$ cat config.mk
export PLATFORM = ihp-sg13g2
export DESIGN_NAME = jt51_csr_ring_flat
export DESIGN_NICKNAME = d
export VERILOG_FILES = /design/src/rtl/jt51_csr_ring_if.sv /design/src/rtl/jt51_csr_ring.sv /design/src/flat_wrapper.sv
export SDC_FILE = /design/constraint.sdc
export NUM_CORES = 1
export LEC_CHECK = 0
export BUFFER_PORTS_ARGS = -buffer_cell sg13g2_buf_2
export CAP_MARGIN = 5
export CORE_MARGIN = 25
export CORE_UTILIZATION = 47
export DETAILED_ROUTE_END_ITERATION = 8
export HOLD_SLACK_MARGIN = 0.06
export PLACE_DENSITY = 0.65
export SYNTH_ARGS = -nofsm -noshare
export SYNTH_HDL_FRONTEND = slang
export SYNTH_SLANG_ARGS = --single-unit
$ cat constraint.sdc
create_clock -name clk -period 2.7 [get_ports clk]
set_input_delay 0.135 -clock clk [delete_from_list [all_inputs] [get_ports clk]]
set_output_delay 0.135 -clock clk [all_outputs]
set_load 0.02 [all_outputs]
$ cat src/rtl/jt51_csr_ring_if.sv
// jt51_csr_ring_if -- bus bundle between the register-write decoder / host
// and the jt51_csr_ring control-register store.
//
// Signals:
//   cen      ring clock enable (one slot per enabled cycle)
//   din      new field values for the current slot
//   wmask    per-bit select: 1 = take din, 0 = keep stored bit
//   drop     stored value of the current slot
//   slot     index of the current slot
//   busy     high while the reset initialisation sweep runs
//   rd_req   readback request strobe
//   rd_slot  slot to read back
//   rd_ack   one-clk strobe, rd_data / rd_err valid
//   rd_data  captured slot value
//   rd_err   requested slot out of range
//
// Modports: master = decoder/host side, slave = the ring itself.
interface jt51_csr_ring_if #(
  parameter int WIDTH = 31,
  parameter int SW    = 5
);
  logic             cen;
  logic [WIDTH-1:0] din;
  logic [WIDTH-1:0] wmask;
  logic [WIDTH-1:0] drop;
  logic [SW-1:0]    slot;
  logic             busy;
  logic             rd_req;
  logic [SW-1:0]    rd_slot;
  logic             rd_ack;
  logic [WIDTH-1:0] rd_data;
  logic             rd_err;

  modport master (
    output cen, din, wmask, rd_req, rd_slot,
    input  drop, slot, busy, rd_ack, rd_data, rd_err
  );

  modport slave (
    input  cen, din, wmask, rd_req, rd_slot,
    output drop, slot, busy, rd_ack, rd_data, rd_err
  );
endinterface

$ cat src/rtl/jt51_csr_ring.sv
// jt51_csr_ring -- parametrised rotating control-register store for the
// JT51 operator/envelope pipeline.
//
// Behaves like a STAGES-deep shift register with a per-bit feedback mux,
// but keeps the slots in a memory array with a registered read so the
// storage lands in block RAM. After reset an INIT sweep writes RSTVAL into
// every slot (busy=1) before normal merging starts.
//
// Ports:
//   clk   system clock
//   rst   asynchronous reset, active-high
//   bus   jt51_csr_ring_if.slave: cen/din/wmask in, drop/slot/busy out,
//         plus the host readback port rd_req/rd_slot -> rd_ack/rd_data/rd_err
//
// Build option:
//   JT51_CSR_RDBK_EN  when defined, the readback FSM and rd_data register are
//                     built; otherwise rd_ack/rd_err/rd_data are tied to 0.
module jt51_csr_ring #(
  parameter int               WIDTH  = 31,
  parameter int               STAGES = 32,
  parameter int               SW     = 5,
  parameter logic [WIDTH-1:0] RSTVAL = {WIDTH{1'b0}}
) (
  input logic            clk,
  input logic            rst,
  jt51_csr_ring_if.slave bus
);

  typedef enum logic {ST_INIT, ST_RUN} ring_state_t;

  localparam logic [SW-1:0] LAST_SLOT = SW'(STAGES - 1);

  ring_state_t      state_reg, state_next;
  logic [SW-1:0]    slot_reg;
  logic [SW-1:0]    slot_inc;
  logic [WIDTH-1:0] drop_reg;
  logic [WIDTH-1:0] wr_val;

  logic [WIDTH-1:0] mem [STAGES];

  // Slot counter wraps at STAGES, which need not be a power of two.
  assign slot_inc = (slot_reg == LAST_SLOT) ? '0 : slot_reg + 1'b1;

  // Value going back into the current slot. drop_reg always holds the
  // current slot's stored value, so it is the "keep" side of the merge.
  assign wr_val = (state_reg == ST_INIT) ? RSTVAL
                : (bus.din & bus.wmask) | (drop_reg & ~bus.wmask);

  // Ring FSM: INIT sweeps every slot once, then RUN forever.
  always_ff @(posedge clk or posedge rst) begin
    if (rst) state_reg <= ST_INIT;
    else     state_reg <= state_next;
  end

  always_comb begin
    state_next = state_reg;
    case (state_reg)
      ST_INIT: if (bus.cen && slot_reg == LAST_SLOT) state_next = ST_RUN;
      ST_RUN:  state_next = ST_RUN;
    endcase
  end

  // Slot pointer and registered memory read. The read address is one slot
  // ahead, so after the advance drop_reg is the new slot's contents. Since
  // STAGES >= 2 the read and write addresses never collide. During INIT the
  // memory may still hold garbage, so drop is pinned to RSTVAL instead.
  always_ff @(posedge clk or posedge rst) begin
    if (rst) begin
      slot_reg <= '0;
      drop_reg <= RSTVAL;
    end else if (bus.cen) begin
      slot_reg <= slot_inc;
      drop_reg <= (state_reg == ST_INIT) ? RSTVAL : mem[slot_inc];
    end
  end

  // Memory write port; the array itself is never reset.
  always_ff @(posedge clk) begin
    if (bus.cen) mem[slot_reg] <= wr_val;
  end

  assign bus.drop = drop_reg;
  assign bus.slot = slot_reg;
  assign bus.busy = (state_reg == ST_INIT);

`ifdef JT51_CSR_RDBK_EN
  typedef enum logic {RD_IDLE, RD_WAIT} rd_state_t;

  localparam logic [SW:0] STAGES_EXT = (SW+1)'(STAGES);

  rd_state_t        rd_state_reg, rd_state_next;
  logic [SW-1:0]    rd_slot_reg, rd_slot_next;
  logic             rd_ack_reg, rd_ack_next;
  logic             rd_err_reg, rd_err_next;
  logic [WIDTH-1:0] rd_data_reg, rd_data_next;

  always_ff @(posedge clk or posedge rst) begin
    if (rst) begin
      rd_state_reg <= RD_IDLE;
      rd_slot_reg  <= '0;
      rd_ack_reg   <= 1'b0;
      rd_err_reg   <= 1'b0;
      rd_data_reg  <= '0;
    end else begin
      rd_state_reg <= rd_state_next;
      rd_slot_reg  <= rd_slot_next;
      rd_ack_reg   <= rd_ack_next;
      rd_err_reg   <= rd_err_next;
      rd_data_reg  <= rd_data_next;
    end
  end

  // Requests are only looked at in IDLE; anything arriving while a read is
  // pending is dropped. The capture uses wr_val so a same-cycle write to the
  // requested slot is visible in rd_data.
  always_comb begin
    rd_state_next = rd_state_reg;
    rd_slot_next  = rd_slot_reg;
    rd_ack_next   = 1'b0;
    rd_err_next   = rd_err_reg;
    rd_data_next  = rd_data_reg;
    case (rd_state_reg)
      RD_IDLE: begin
        if (bus.rd_req) begin
          if ({1'b0, bus.rd_slot} >= STAGES_EXT) begin
            rd_ack_next  = 1'b1;
            rd_err_next  = 1'b1;
            rd_data_next = '0;
          end else begin
            rd_slot_next  = bus.rd_slot;
            rd_state_next = RD_WAIT;
          end
        end
      end
      RD_WAIT: begin
        if (bus.cen && state_reg == ST_RUN && slot_reg == rd_slot_reg) begin
          rd_ack_next   = 1'b1;
          rd_err_next   = 1'b0;
          rd_data_next  = wr_val;
          rd_state_next = RD_IDLE;
        end
      end
    endcase
  end

  assign bus.rd_ack  = rd_ack_reg;
  assign bus.rd_err  = rd_err_reg;
  assign bus.rd_data = rd_data_reg;
`else
  // Readback port present but inert.
  logic unused_rd;
  assign unused_rd   = ^{bus.rd_req, bus.rd_slot};
  assign bus.rd_ack  = 1'b0;
  assign bus.rd_err  = 1'b0;
  assign bus.rd_data = '0;
`endif

endmodule

$ cat src/flat_wrapper.sv
// flat-port wrapper written by rule: the top's interface ports become plain ports
module jt51_csr_ring_flat 
#(
  parameter int               WIDTH  = 31,
  parameter int               STAGES = 32,
  parameter int               SW     = 5,
  parameter logic [WIDTH-1:0] RSTVAL = {WIDTH{1'b0}}
)
  (clk, rst, bus_cen, bus_din, bus_wmask, bus_rd_req, bus_rd_slot, bus_drop, bus_slot, bus_busy, bus_rd_ack, bus_rd_data, bus_rd_err);
  jt51_csr_ring_if #(.WIDTH(WIDTH), .SW(SW)) bus_i ();
  input logic clk;
  input logic rst;
  input wire logic [$bits(bus_i.cen)-1:0] bus_cen;
  input wire logic [$bits(bus_i.din)-1:0] bus_din;
  input wire logic [$bits(bus_i.wmask)-1:0] bus_wmask;
  input wire logic [$bits(bus_i.rd_req)-1:0] bus_rd_req;
  input wire logic [$bits(bus_i.rd_slot)-1:0] bus_rd_slot;
  output wire logic [$bits(bus_i.drop)-1:0] bus_drop;
  output wire logic [$bits(bus_i.slot)-1:0] bus_slot;
  output wire logic [$bits(bus_i.busy)-1:0] bus_busy;
  output wire logic [$bits(bus_i.rd_ack)-1:0] bus_rd_ack;
  output wire logic [$bits(bus_i.rd_data)-1:0] bus_rd_data;
  output wire logic [$bits(bus_i.rd_err)-1:0] bus_rd_err;
  assign bus_i.cen = bus_cen;
  assign bus_i.din = bus_din;
  assign bus_i.wmask = bus_wmask;
  assign bus_i.rd_req = bus_rd_req;
  assign bus_i.rd_slot = bus_rd_slot;
  assign bus_drop = bus_i.drop;
  assign bus_slot = bus_i.slot;
  assign bus_busy = bus_i.busy;
  assign bus_rd_ack = bus_i.rd_ack;
  assign bus_rd_data = bus_i.rd_data;
  assign bus_rd_err = bus_i.rd_err;
  jt51_csr_ring #(.WIDTH(WIDTH), .STAGES(STAGES), .SW(SW), .RSTVAL(RSTVAL)) u_core (.clk(clk), .rst(rst), .bus(bus_i));
endmodule
==> results of run 1 <==
==> worst min path at each step <==
stage / start / to / cells past startpoint
final: bus_din[20] / u_core.mem[31][20] / 4
after global routing: bus_din[20] / u_core.mem[29][20] / 4
after CTS: bus_din[18] / u_core.mem[31][18] / 4
after detailed placement: u_core.mem[24][11] / u_core.mem[24][11] / 2
after global placement: u_core.mem[20][23] / u_core.mem[20][23] / 2
after floorplan: u_core.mem[16][13] / u_core.mem[16][13] / 2
==> power by group <==
part           internal [mW]  switching [mW]
logic                   6.99            8.87
clock network           9.67            4.74
registers               29.2            2.12
==> synth_stat cells (all sizes together) <==
cell type / number
dfrbpq: 1029
a21o: 25
o21ai: 1118
tiehi: 1
buf: 534
nand3b: 16
mux4: 134
nand3: 52
xor2: 1
and2: 12
nand2b: 69
nor2b: 21
a221oi: 54
xnor2: 6
inv: 38
mux2: 161
nor4: 11
nor3: 21
a21oi: 48
tielo: 1
or2: 1
and3: 25
a22oi: 85
nor2: 50
nand2: 1106
==> layer usage <==
layer   wire length, um  up-vias  track usage
Metal5               43        -            0
Metal4             5650        9      0.00180
Metal3            81600      746        0.162
Metal2            99100    17100        0.247
Metal1                -    18800            -
==> worst reg2reg max path: stages (launching register included) <==
cell and delay (ns):
dfrbpq_1 0.25, buf_1 0.25, buf_2 0.26, buf_1 0.31
buf_1 0.42, mux4_1 0.27, nand2b_1 0.06, nand3_1 0.05
nand3_1 0.12, o21ai_1 0.11
==> area by class of cell <==
class / count / share of cell area
multi-input combinational: 3016 / 0.302
clock buffer: 180 / 0.0781
inverter: 38 / 0.00200
tie: 1025 / 0.0713
sequential: 1029 / 0.483
timing repair buffer: 822 / 0.0630
==> metrics by stage <==
| step | area, sq um | util | power (mW) | setup slack (ns) | cells |
|---|---|---|---|---|---|
| 2_1_floorplan | 95500 | - | 43.2 | 1.24 | 5642 |
| 3_5_place_dp | 95800 | 0.514 | 47.2 | 0.501 | 5913 |
| 6_report | 104000 | 0.559 | 61.6 | 0.460 | 6110 |
| 4_1_cts | 104000 | 0.559 | 61.6 | 0.496 | 6107 |
| 5_1_grt | 104000 | 0.559 | 64.3 | 0.315 | 6110 |
| 3_3_place_gp | 95800 | 0.514 | 46.7 | 0.548 | 5913 |
==> kinds of logic after synthesis <==
kind of cell | Yosys count | share of synthesized area
flops | 1029 | 0.572
mux | 295 | 0.0911
other cells | 2 | 0.000165
xor+xnor | 7 | 0.00115
buf+inv | 572 | 0.0703
compound gates | 1330 | 0.143
simple gates | 1384 | 0.122
==> run summary, run 1 <==
Required @ worst endpoint -> 2.97 ns
worst setup path endpoint -> u_core.bus.drop[28]
most common cell after layout, fill and taps aside -> o21ai_1
CTS tree -> built
row count -> 114
worst skew pair latency -> 0.42 ns
R2R Path Start -> u_core.bus.slot[0]
Die Span X -> 483 um
die span in y -> 483 um
Seq/Total Area, Yosys -> 0.572
crit-path cells -> buf_1 > buf_2 > buf_1 > buf_1 > mux4_1 > nand2b_1 > nand3_1 > nand3_1 > o21ai_1
crit start category -> register
stages on the worst setup path -> 9
Max stage delay cell, worst path -> buf_1
DR vias/cell -> 6.00
pwr dens -> 591 nW/um^2
via count -> 36600
Distinct cells, synth -> 35
VDD IR max -> 24.5 mV
Top Ports -> 141
Worst Clk Skew -> 0.0153 ns
hold_buf cts -> 14
Worst Hold Class -> primary input to register
cts bufs inserted -> 178
# H-tree levels -> 5
failing checks -> fanout limit
most used cell, CP -> buf_1
yosys warns -> 1
largest net degree at the start of global routing -> 17
initial antenna violation count -> 2
max-fanout violation count -> 1
fin crit period -> 2.24 ns
first-pass GRT wire length -> 276000 um
initial core utilization -> 0.473
Setup Buffers After CTS -> 0
clock-pin slew on the worst setup and hold paths -> 0.02 ns
Post-Syn Area -> 88100 sq um
CTS Root Cell -> buf_16
share of cells above drive strength 1 -> 0.0614
Hold WS -> 0.152 ns
Remaining DRCs -> 0
wirelength, routed -> 186000 um
commonest non-fill, non-tap cells in the layout -> o21ai_1 (1118), nand2_1 (1106), dfrbpq_1 (1029)
Worst Tran Pin Value -> 0.604 ns
total track usage -> 0.101
worst-case reg-to-reg path depth -> 9
DR pass1 iterations -> 5
Std-Cell Core Area -> 186000 sq um
Antenna Violating Nets Remaining -> 0
dpl hpwl -> 142000 um
NumNets Final -> 6181
endpoints failing hold -> 0
Critical Path Start -> u_core.bus.slot[0]
Avg WL per Cell -> 30.5 um
R2R Path End -> u_core.bus.drop[28]
Synth area leaders -> dfrbpq_1 (57%), o21ai_1 (12%), nand2_1 (9.1%)
# clock sinks -> 1029
post-synth top area share -> 0.572
Antenna diodes -> 0
number of flip-flops under the largest register name -> 992
MaxCap Viol Count -> 0
average size of a mapped cell -> 19.1 sq um
number of DRC markers in iteration 0 -> 2000
WP buf/inv -> 4
Reg2Reg Setup Slack -> 0.46 ns
Critical Path Fanout Max -> 8
GPL Wtd Cong -> 0.479
unrepaired setup endpoints after global routing -> no
area grow syn2layout -> 18.3%
area leader, netlist -> dfrbpq_1
Clock Tree Buf Depth -> 4
Register Area -> 50400 sq um
crit end category -> register
status -> finished, violations left
fin crit share -> 0.830
Worst EP arrival -> 2.51 ns
Final Setup Violations -> 0
vias in the first global route -> 36500
Lkg Pwr -> 5800 nW
synthesized netlist cell count -> 4619
biggest cell delay along the critical path -> 0.42 ns
global route overflow -> 0
Seq cells post-synth -> 1029
PortBufs -> 101
CP delay by family, top -> buffers and inverters
Resized Gates After CTS -> 0
Max Fclk -> 446 MHz
n_taps -> 0
Slew headroom -> 0.759
number of fill cells -> 9762
Setup TNS -> 0 ns
multi-input combinational cell area -> 31500 sq um
DIE AREA -> 233000 sq um
max-slew violation count -> 0
critical path type -> register to register
Power figures use the tool's default switching activity.
==> run 2, diff against run 1 <==
- ABC_AREA: default -> 1
- clock period: 2.7 -> 2.15 ns (I/O delays scaled with it)
==> run 2 against run 1 <==
Effect of this change: the run still ends with fanout limit unresolved; clock skew fell by 0.00085 ns; critical path type unchanged; via count rose by 4.7%; clock power rose by 27%; cell count rose by 9.1%; setup slack got worse by 0.37 ns; largest power group unchanged; sequential cell count did not move; register-to-register slack got worse by 0.37 ns; worst hold slack got worse by 0.0055 ns; non-clock buffer count rose by 41.
==> run summary, run 2 <==
post-synth top area share -> 0.539 (-0.0327)
Metal2 WL -> 107000 um (+8.1%)
Top Ports -> 141 (unchanged)
area grow syn2layout -> 17.8%
global route overflow -> 0 (unchanged)
CTS tree -> built
Max stage delay cell, worst path -> dfrbpq_1
Synth Flop Type -> dfrbpq_1
fin crit period -> 2.06 ns (-0.185 ns)
Worst Clk Skew -> 0.0145 ns (-0.000845 ns)
Required @ worst endpoint -> 2.44 ns (-0.53 ns)
post-route cell area -> 110000 sq um (+5.6%)
worst setup path endpoint -> u_core.bus.drop[15]
total track usage -> 0.114 (+0.0130)
pwr dens -> 733 nW/um^2 (+24%)
Lkg Pwr -> 6140 nW (+5.9%)
status -> finished, violations left
most common cell after layout, fill and taps aside -> nand2_1
P_sw -> 22.5 mW (+43%)
number of flip-flops under the largest register name -> 992 (unchanged)
Avg WL per Cell -> 32.9 um (+7.8%)
clock-pin slew on the worst setup and hold paths -> 0.02 ns (about the same)
n_taps -> 0 (unchanged)
# clock sinks -> 1029 (unchanged)
CTS Root Cell -> buf_16
Final Setup Violations -> 0 (unchanged)
Worst EP arrival -> 2.34 ns (-0.17 ns)
synthesized netlist cell count -> 5127 (+11%)
MaxCap Viol Count -> 0 (unchanged)
DR pass1 iterations -> 5 (unchanged)
Clock Tree Buf Depth -> 4 (unchanged)
crit start category -> register
clock group share of total power -> 0.226 (-0.008)
Area after DPL -> 102000 sq um (+6.1%)
max-slew violation count -> 0 (unchanged)
average size of a mapped cell -> 18.2 sq um (-4.5%)
Metal4 Use GR -> 0.00399 (+0.00219)
post-synthesis xor/xnor area fraction -> 0.000621 (-0.000532)
initial core utilization -> 0.474 (+0.00157)
Metal4 wire len -> 7310 um (+29%)
Metal3 GRT Util -> 0.198 (+0.0356)
max-fanout violation count -> 1 (unchanged)
Max Fclk -> 487 MHz (+9.0%)
wirelength, routed -> 219000 um (+18%)
cts bufs inserted -> 178 (unchanged)
crit end category -> register
Reg2Reg Setup Slack -> 0.09 ns (-0.37 ns)
Critical Path Fanout Max -> 8 (unchanged)
Internal -> 58.2 mW (+27%)
Worst Tran Pin Value -> 0.614 ns (+0.00992 ns)
Remaining DRCs -> 0 (unchanged)
Antenna Violating Nets Remaining -> 0 (unchanged)
simple-gate share of the synthesized area -> 0.171 (+0.0492)
area leader, netlist -> dfrbpq_1
Distinct cells, synth -> 25 (-29%)
NumNets Final -> 6738 (+9.0%)
failing checks -> fanout limit
Antenna diodes -> 0 (unchanged)
Post-Syn Area -> 93500 sq um (+6.1%)
R2R Path End -> u_core.bus.drop[15]
vias in the first global route -> 39400 (+7.9%)
# H-tree levels -> 5 (unchanged)
yosys warns -> 1 (unchanged)
first-pass GRT wire length -> 317000 um (+15%)
Seq/Total Area, Yosys -> 0.539 (-0.0327)
worst skew pair latency -> 0.41 ns (about the same)
compound-gate portion of the synthesized area -> 0.0488 (-0.0942)
Synth area leaders -> dfrbpq_1 (54%), mux2_1 (15%), nand2_1 (8.2%)
most used standard cell by instance count after synthesis -> nand2_1
Slew headroom -> 0.755 (-0.00396)
DR vias/cell -> 5.75 (-4.0%)
initial antenna violation count -> 1 (-1)
GRT busiest layer -> Metal2
Critical Path Start -> u_core.bus.slot[1]
commonest non-fill, non-tap cells in the layout -> nand2_1 (1056), dfrbpq_1 (1029), tiehi (992)
GRT Metal2 Usage -> 0.258 (+0.0117)
Setup TNS -> 0 ns (unchanged)
Metal3 WL -> 105000 um (+28%)
die span in y -> 496 um (+2.7%)
dpl hpwl -> 164000 um (+16%)
share of cells above drive strength 1 -> 0.0918 (+0.0304)
crit-path cells -> buf_4 > nand3_1 > nand2_1 > nand2_2 > inv_8 > buf_1 > a21oi_2 > nand2_1 > nand3_1 > nand3_1 > buf_1 > nand2_1
Reg power frac -> 0.489 (-0.019)
fin crit share -> 0.956 (+0.126)
Die Span X -> 496 um (+2.7%)
Seq cells post-synth -> 1029 (unchanged)
PortBufs -> 101 (unchanged)
post-synthesis mux area share -> 0.150 (+0.0594)
worst-case reg-to-reg path depth -> 12 (+3)
VDD IR max -> 25.5 mV (+4.3%)
row count -> 117 (+2.6%)
Std-Cell Core Area -> 197000 sq um (+5.7%)
DIE AREA -> 246000 sq um (+5.4%)
critical path type -> register to register
GPL Wtd Cong -> 0.482 (+0.63%)
R2R Path Start -> u_core.bus.slot[1]
Worst Hold Class -> primary input to register
unrepaired setup endpoints after global routing -> yes
via count -> 38400 (+4.7%)
switching share of power -> 0.279 (+0.0234)
largest net degree at the start of global routing -> 17 (unchanged)
largest family of logic cells by synthesized area -> simple AND/OR/NAND/NOR gates
endpoints failing hold -> 0 (unchanged)
top cells by count, synth -> nand2_1 (1057), dfrbpq_1 (1029), mux2_1 (775)
biggest cell delay along the critical path -> 0.27 ns (-0.15 ns)
combinational share of power -> 0.284 (+0.027)
number of DRC markers in iteration 0 -> 2058 (+2.9%)
Hold WS -> 0.146 ns (-0.00548 ns)
post-layout util -> 0.559 (-0.000753)
==> run 2: cell count changes in the layout (fill, tap and decap cells not counted), moves of 36 or more <==
cell and change:
buf_8 +36, buf_1 -155, nand3_1 +447, o21ai_1 -837, buf_2 +131, mux2_1 +614
nand2_1 -50, nor2_1 +395, a221oi_1 -54, mux4_1 -134, nand2b_1 -48, inv_1 +219
==> run 2: layout make-up <==
cell class	count	area, sq um
sequential	1029	50400
multi-input combinational	3307	34700
fill	10300	86900
clock buffer	180	8140
timing repair buffer	863	7900
tie	1025	7440
inverter	263	1470
==> run 2: power groups by stage <==
stage	clock network [mW]	logic (mW)	registers, mW
after floorplan	0	15.8	38.9
after global placement	0	22.2	39.4
after detailed placement	0	22.5	39.6
after CTS	18.2	22.7	39.4
after global routing	18.9	25.2	40.0
final	18.3	22.9	39.5
==> run 2: how the worst min path moves through the flow <==
stage	start	depth (start not counted)	endpoint
2_1_floorplan	bus_cen	2	u_core.bus.slot[0]
3_3_place_gp	u_core.mem[25][24]	2	u_core.mem[25][24]
3_5_place_dp	u_core.mem[27][21]	2	u_core.mem[27][21]
4_1_cts	bus_wmask[25]	4	u_core.mem[6][25]
5_1_grt	bus_din[27]	4	u_core.mem[30][27]
6_report	bus_wmask[21]	5	u_core.mem[27][21]
==> run 2: metrics by stage <==
step                      setup slack, ns  power (mW)  cells
final                              0.0950        80.6   6667
after global routing            -0.000664        84.1   6667
after CTS                          0.0497        80.4   6665
after detailed placement           0.0114        62.1   6473
after global placement              0.106        61.7   6473
after floorplan                     0.787        54.6   6150
==> run 2: critical path: cells and delay by family (launching register included) <==
kind	cells	cell delay, ns
simple gates	7	0.81
buf+inv	4	0.76
flops	1	0.27
compound gates	1	0.06
==> run 2: cells by family (layout without fill, tap and decap cells) <==
family / count (synthesis) / count (layout)
buffers and inverters: 789 / 1306
and+or+nand+nor: 2063 / 2063
AOI/OAI and AO/OA: 465 / 465
other: 2 / 1025
xor gates and xnor gates: 4 / 4
muxes: 775 / 775
DFF: 1029 / 1029
==> run 2: repair_timing <==
| item | CTS | global route |
|---|---|---|
| pin swaps | 0 | 0 |
| hold buffers | 12 | 2 |
| gates resized for setup | 1 | 14 |
| setup buffers | 0 | 0 |
| hold endpoints to repair | 28 | 3 |
| setup endpoints to repair | 3 | 52 |
==> run 2: layer usage <==
metal | share of wire | vias to the layer above
Metal2 | 0.49 | 17800
Metal5 | 0.000073 | -
Metal4 | 0.033 | 6
Metal3 | 0.48 | 835
Metal1 | - | 19700
==> run 3, diff against run 2 <==
- clock period: 2.15 -> 2.5 ns (I/O delays scaled with it)
==> run 3 against run 2 <==
Effect of this change: cell count is 0.54% lower; critical path depth is 5 lower; cell area is 0.71% lower; combinational power is 17% lower; clock power is 14% lower; global-route usage is 0.094 points lower; highest routed layer is now Metal4; register-to-register slack better by 0.16 ns; sequential share of layout area is 0.33 points higher; worst hold slack better by 0.0030 ns; the run still ends with fanout limit unresolved; clock skew is 0.0024 ns lower.
==> run summary, run 3 (synthesis results as in run 2) <==
R2R Path End -> u_core.mem[30][21]
area grow syn2layout -> 17.0%
Placement Setup Slack -> 0.294 ns (+0.283 ns)
largest net degree at the start of global routing -> 17 (unchanged)
Critical Path Fanout Max -> 8 (unchanged)
worst-case reg-to-reg path depth -> 7 (-5)
HP Start -> bus_wmask[13]
status -> finished, violations left
global route overflow -> 0 (unchanged)
wirelength, routed -> 217000 um (-0.79%)
MaxCap Viol Count -> 0 (unchanged)
CP delay by family, top -> simple AND/OR/NAND/NOR gates
Clock Tree Buf Depth -> 4 (unchanged)
die span in y -> 496 um (unchanged)
max-fanout violation count -> 1 (unchanged)
row count -> 117 (unchanged)
Worst Hold Class -> primary input to register
Antenna Violating Nets Remaining -> 0 (unchanged)
share of cells above drive strength 1 -> 0.0765 (-0.0153)
Metal4 wire len -> 6870 um (-6.0%)
Lkg Pwr -> 6150 nW (+0.29%)
post-route setup slack -> 0.251 ns (+0.156 ns)
max-slew violation count -> 0 (unchanged)
Final Setup Violations -> 0 (unchanged)
cts bufs inserted -> 178 (unchanged)
Remaining DRCs -> 0 (unchanged)
initial antenna violation count -> 0 (-1)
VDD IR max -> 19.3 mV (-24%)
initial core utilization -> 0.474 (unchanged)
DR vias/cell -> 5.79 (+0.71%)
endpoints failing hold -> 0 (unchanged)
Antenna diodes -> 0 (unchanged)
Std-Cell Core Area -> 197000 sq um (unchanged)
critical path type -> register to register
number of DRC markers in iteration 0 -> 2266 (+10%)
NumNets Final -> 6702 (-0.53%)
fin crit period -> 2.25 ns (+0.194 ns)
Avg WL per Cell -> 32.8 um (-0.25%)
failing checks -> fanout limit
worst skew pair latency -> 0.41 ns (about the same)
WP buf/inv -> 3 (-1)
Setup Buffers After CTS -> 0 (unchanged)
Reg2Reg Setup Slack -> 0.25 ns (+0.16 ns)
DR pass1 iterations -> 5 (unchanged)
pwr dens -> 628 nW/um^2 (-14%)
Max Fclk -> 445 MHz (-8.6%)
Worst EP arrival -> 2.54 ns (+0.20 ns)
Metal3 WL -> 104000 um (-0.53%)
first-pass GRT wire length -> 316000 um (-0.37%)
post-route cell area -> 109000 sq um (-0.71%)
crit end category -> register
vias in the first global route -> 39400 (-0.043%)
unrepaired setup endpoints after global routing -> no
worst hold stages -> 5 (unchanged)
Top Ports -> 141 (unchanged)
Setup TNS -> 0 ns (unchanged)
most common cell after layout, fill and taps aside -> nand2_1
Required @ worst endpoint -> 2.79 ns (+0.35 ns)
Max stage delay cell, worst path -> nor2_2
total track usage -> 0.113 (-0.000937)
crit start category -> register
hold path endpoint -> u_core.mem[22][13]
clock-pin slew on the worst setup and hold paths -> 0.03 ns (about the same)
biggest cell delay along the critical path -> 0.58 ns (+0.31 ns)
via count -> 38400 (+0.16%)
n_taps -> 0 (unchanged)
Design Power -> 68.7 mW (-15%)
# clock sinks -> 1029 (unchanged)
Metal2 WL -> 106000 um (-0.68%)
Slew headroom -> 0.746 (-0.00973)
Worst Tran Pin Value -> 0.638 ns (+0.0244 ns)
# H-tree levels -> 5 (unchanged)
number of flip-flops under the largest register name -> 992 (unchanged)
fin crit share -> 0.900 (-0.0563)
Area after DPL -> 101000 sq um (-0.73%)
GPL Wtd Cong -> 0.486 (+0.81%)
PortBufs -> 101 (unchanged)
R2R Path Start -> u_core.bus.slot[1]
CTS tree -> built
dpl hpwl -> 163000 um (-0.76%)
crit-path cells -> buf_1 > inv_4 > nor2_2 > nand2_1 > nor2_2 > buf_1 > mux2_1
Worst Clk Skew -> 0.0121 ns (-0.00237 ns)
Die Span X -> 496 um (unchanged)
DIE AREA -> 246000 sq um (unchanged)
CTS Root Cell -> buf_16
commonest non-fill, non-tap cells in the layout -> nand2_1 (1057), dfrbpq_1 (1029), tiehi (992)
post-layout util -> 0.555 (-0.00394)
-- run 3: cell count changes in the layout (fill, tap and decap cells not counted), moves of 3 or more --
cell,delta
buf_4,-24
buf_1,+63
buf_8,-13
buf_2,-63
nor2_1,+3
nor2_2,-3
-- run 3: worst max-delay path by stage --
stage | from | end | cells after the start
3_5_place_dp | u_core.bus.slot[1] | u_core.mem[30][21] | 7
4_1_cts | u_core.bus.slot[1] | u_core.mem[30][21] | 7
5_1_grt | u_core.bus.slot[1] | u_core.mem[30][19] | 7
6_report | u_core.bus.slot[1] | u_core.mem[30][21] | 7
2_1_floorplan | u_core.bus.slot[1] | u_core.mem[2][26] | 11
3_3_place_gp | u_core.bus.slot[1] | u_core.mem[30][21] | 7
-- run 3: worst min-delay path, cell delays in order --
cell     delay [ns]
buf_2          0.06
a21oi_1        0.06
buf_2          0.15
nand2_1        0.06
o21ai_1        0.05
-- run 3: cell type report --
class,count,area (sq um)
Fill cell,10500,87700
Sequential cell,1029,50400
Multi-Input combinational cell,3307,34700
Clock buffer,180,8140
Tie cell,1025,7440
Timing Repair Buffer,827,7150
Inverter,263,1460
-- run 3: stage by stage --
stage / hold WS (ns) / instances
finish: 0.149 / 6631
global route: 0.0804 / 6631
CTS: 0.0606 / 6631
detailed placement: 0.293 / 6436
global placement: 0.290 / 6434
floorplan: 0.279 / 6150
-- run 3: report_power, final --
part	switching (mW)	internal, mW
combinational	11.7	7.35
clock	5.21	10.4
sequential	2.15	31.8
-- run 3: what timing repair did --
item                      CTS  global route
gates resized for setup     0             0
hold endpoints to repair   35             0
hold buffers               15             0
-- run 3: layer usage --
metal	GRT usage	up-vias	part of all wire
Metal1	-	19600	-
Metal4	0.00412	0	0.032
Metal5	0	-	0
Metal2	0.255	17900	0.49
Metal3	0.197	866	0.48
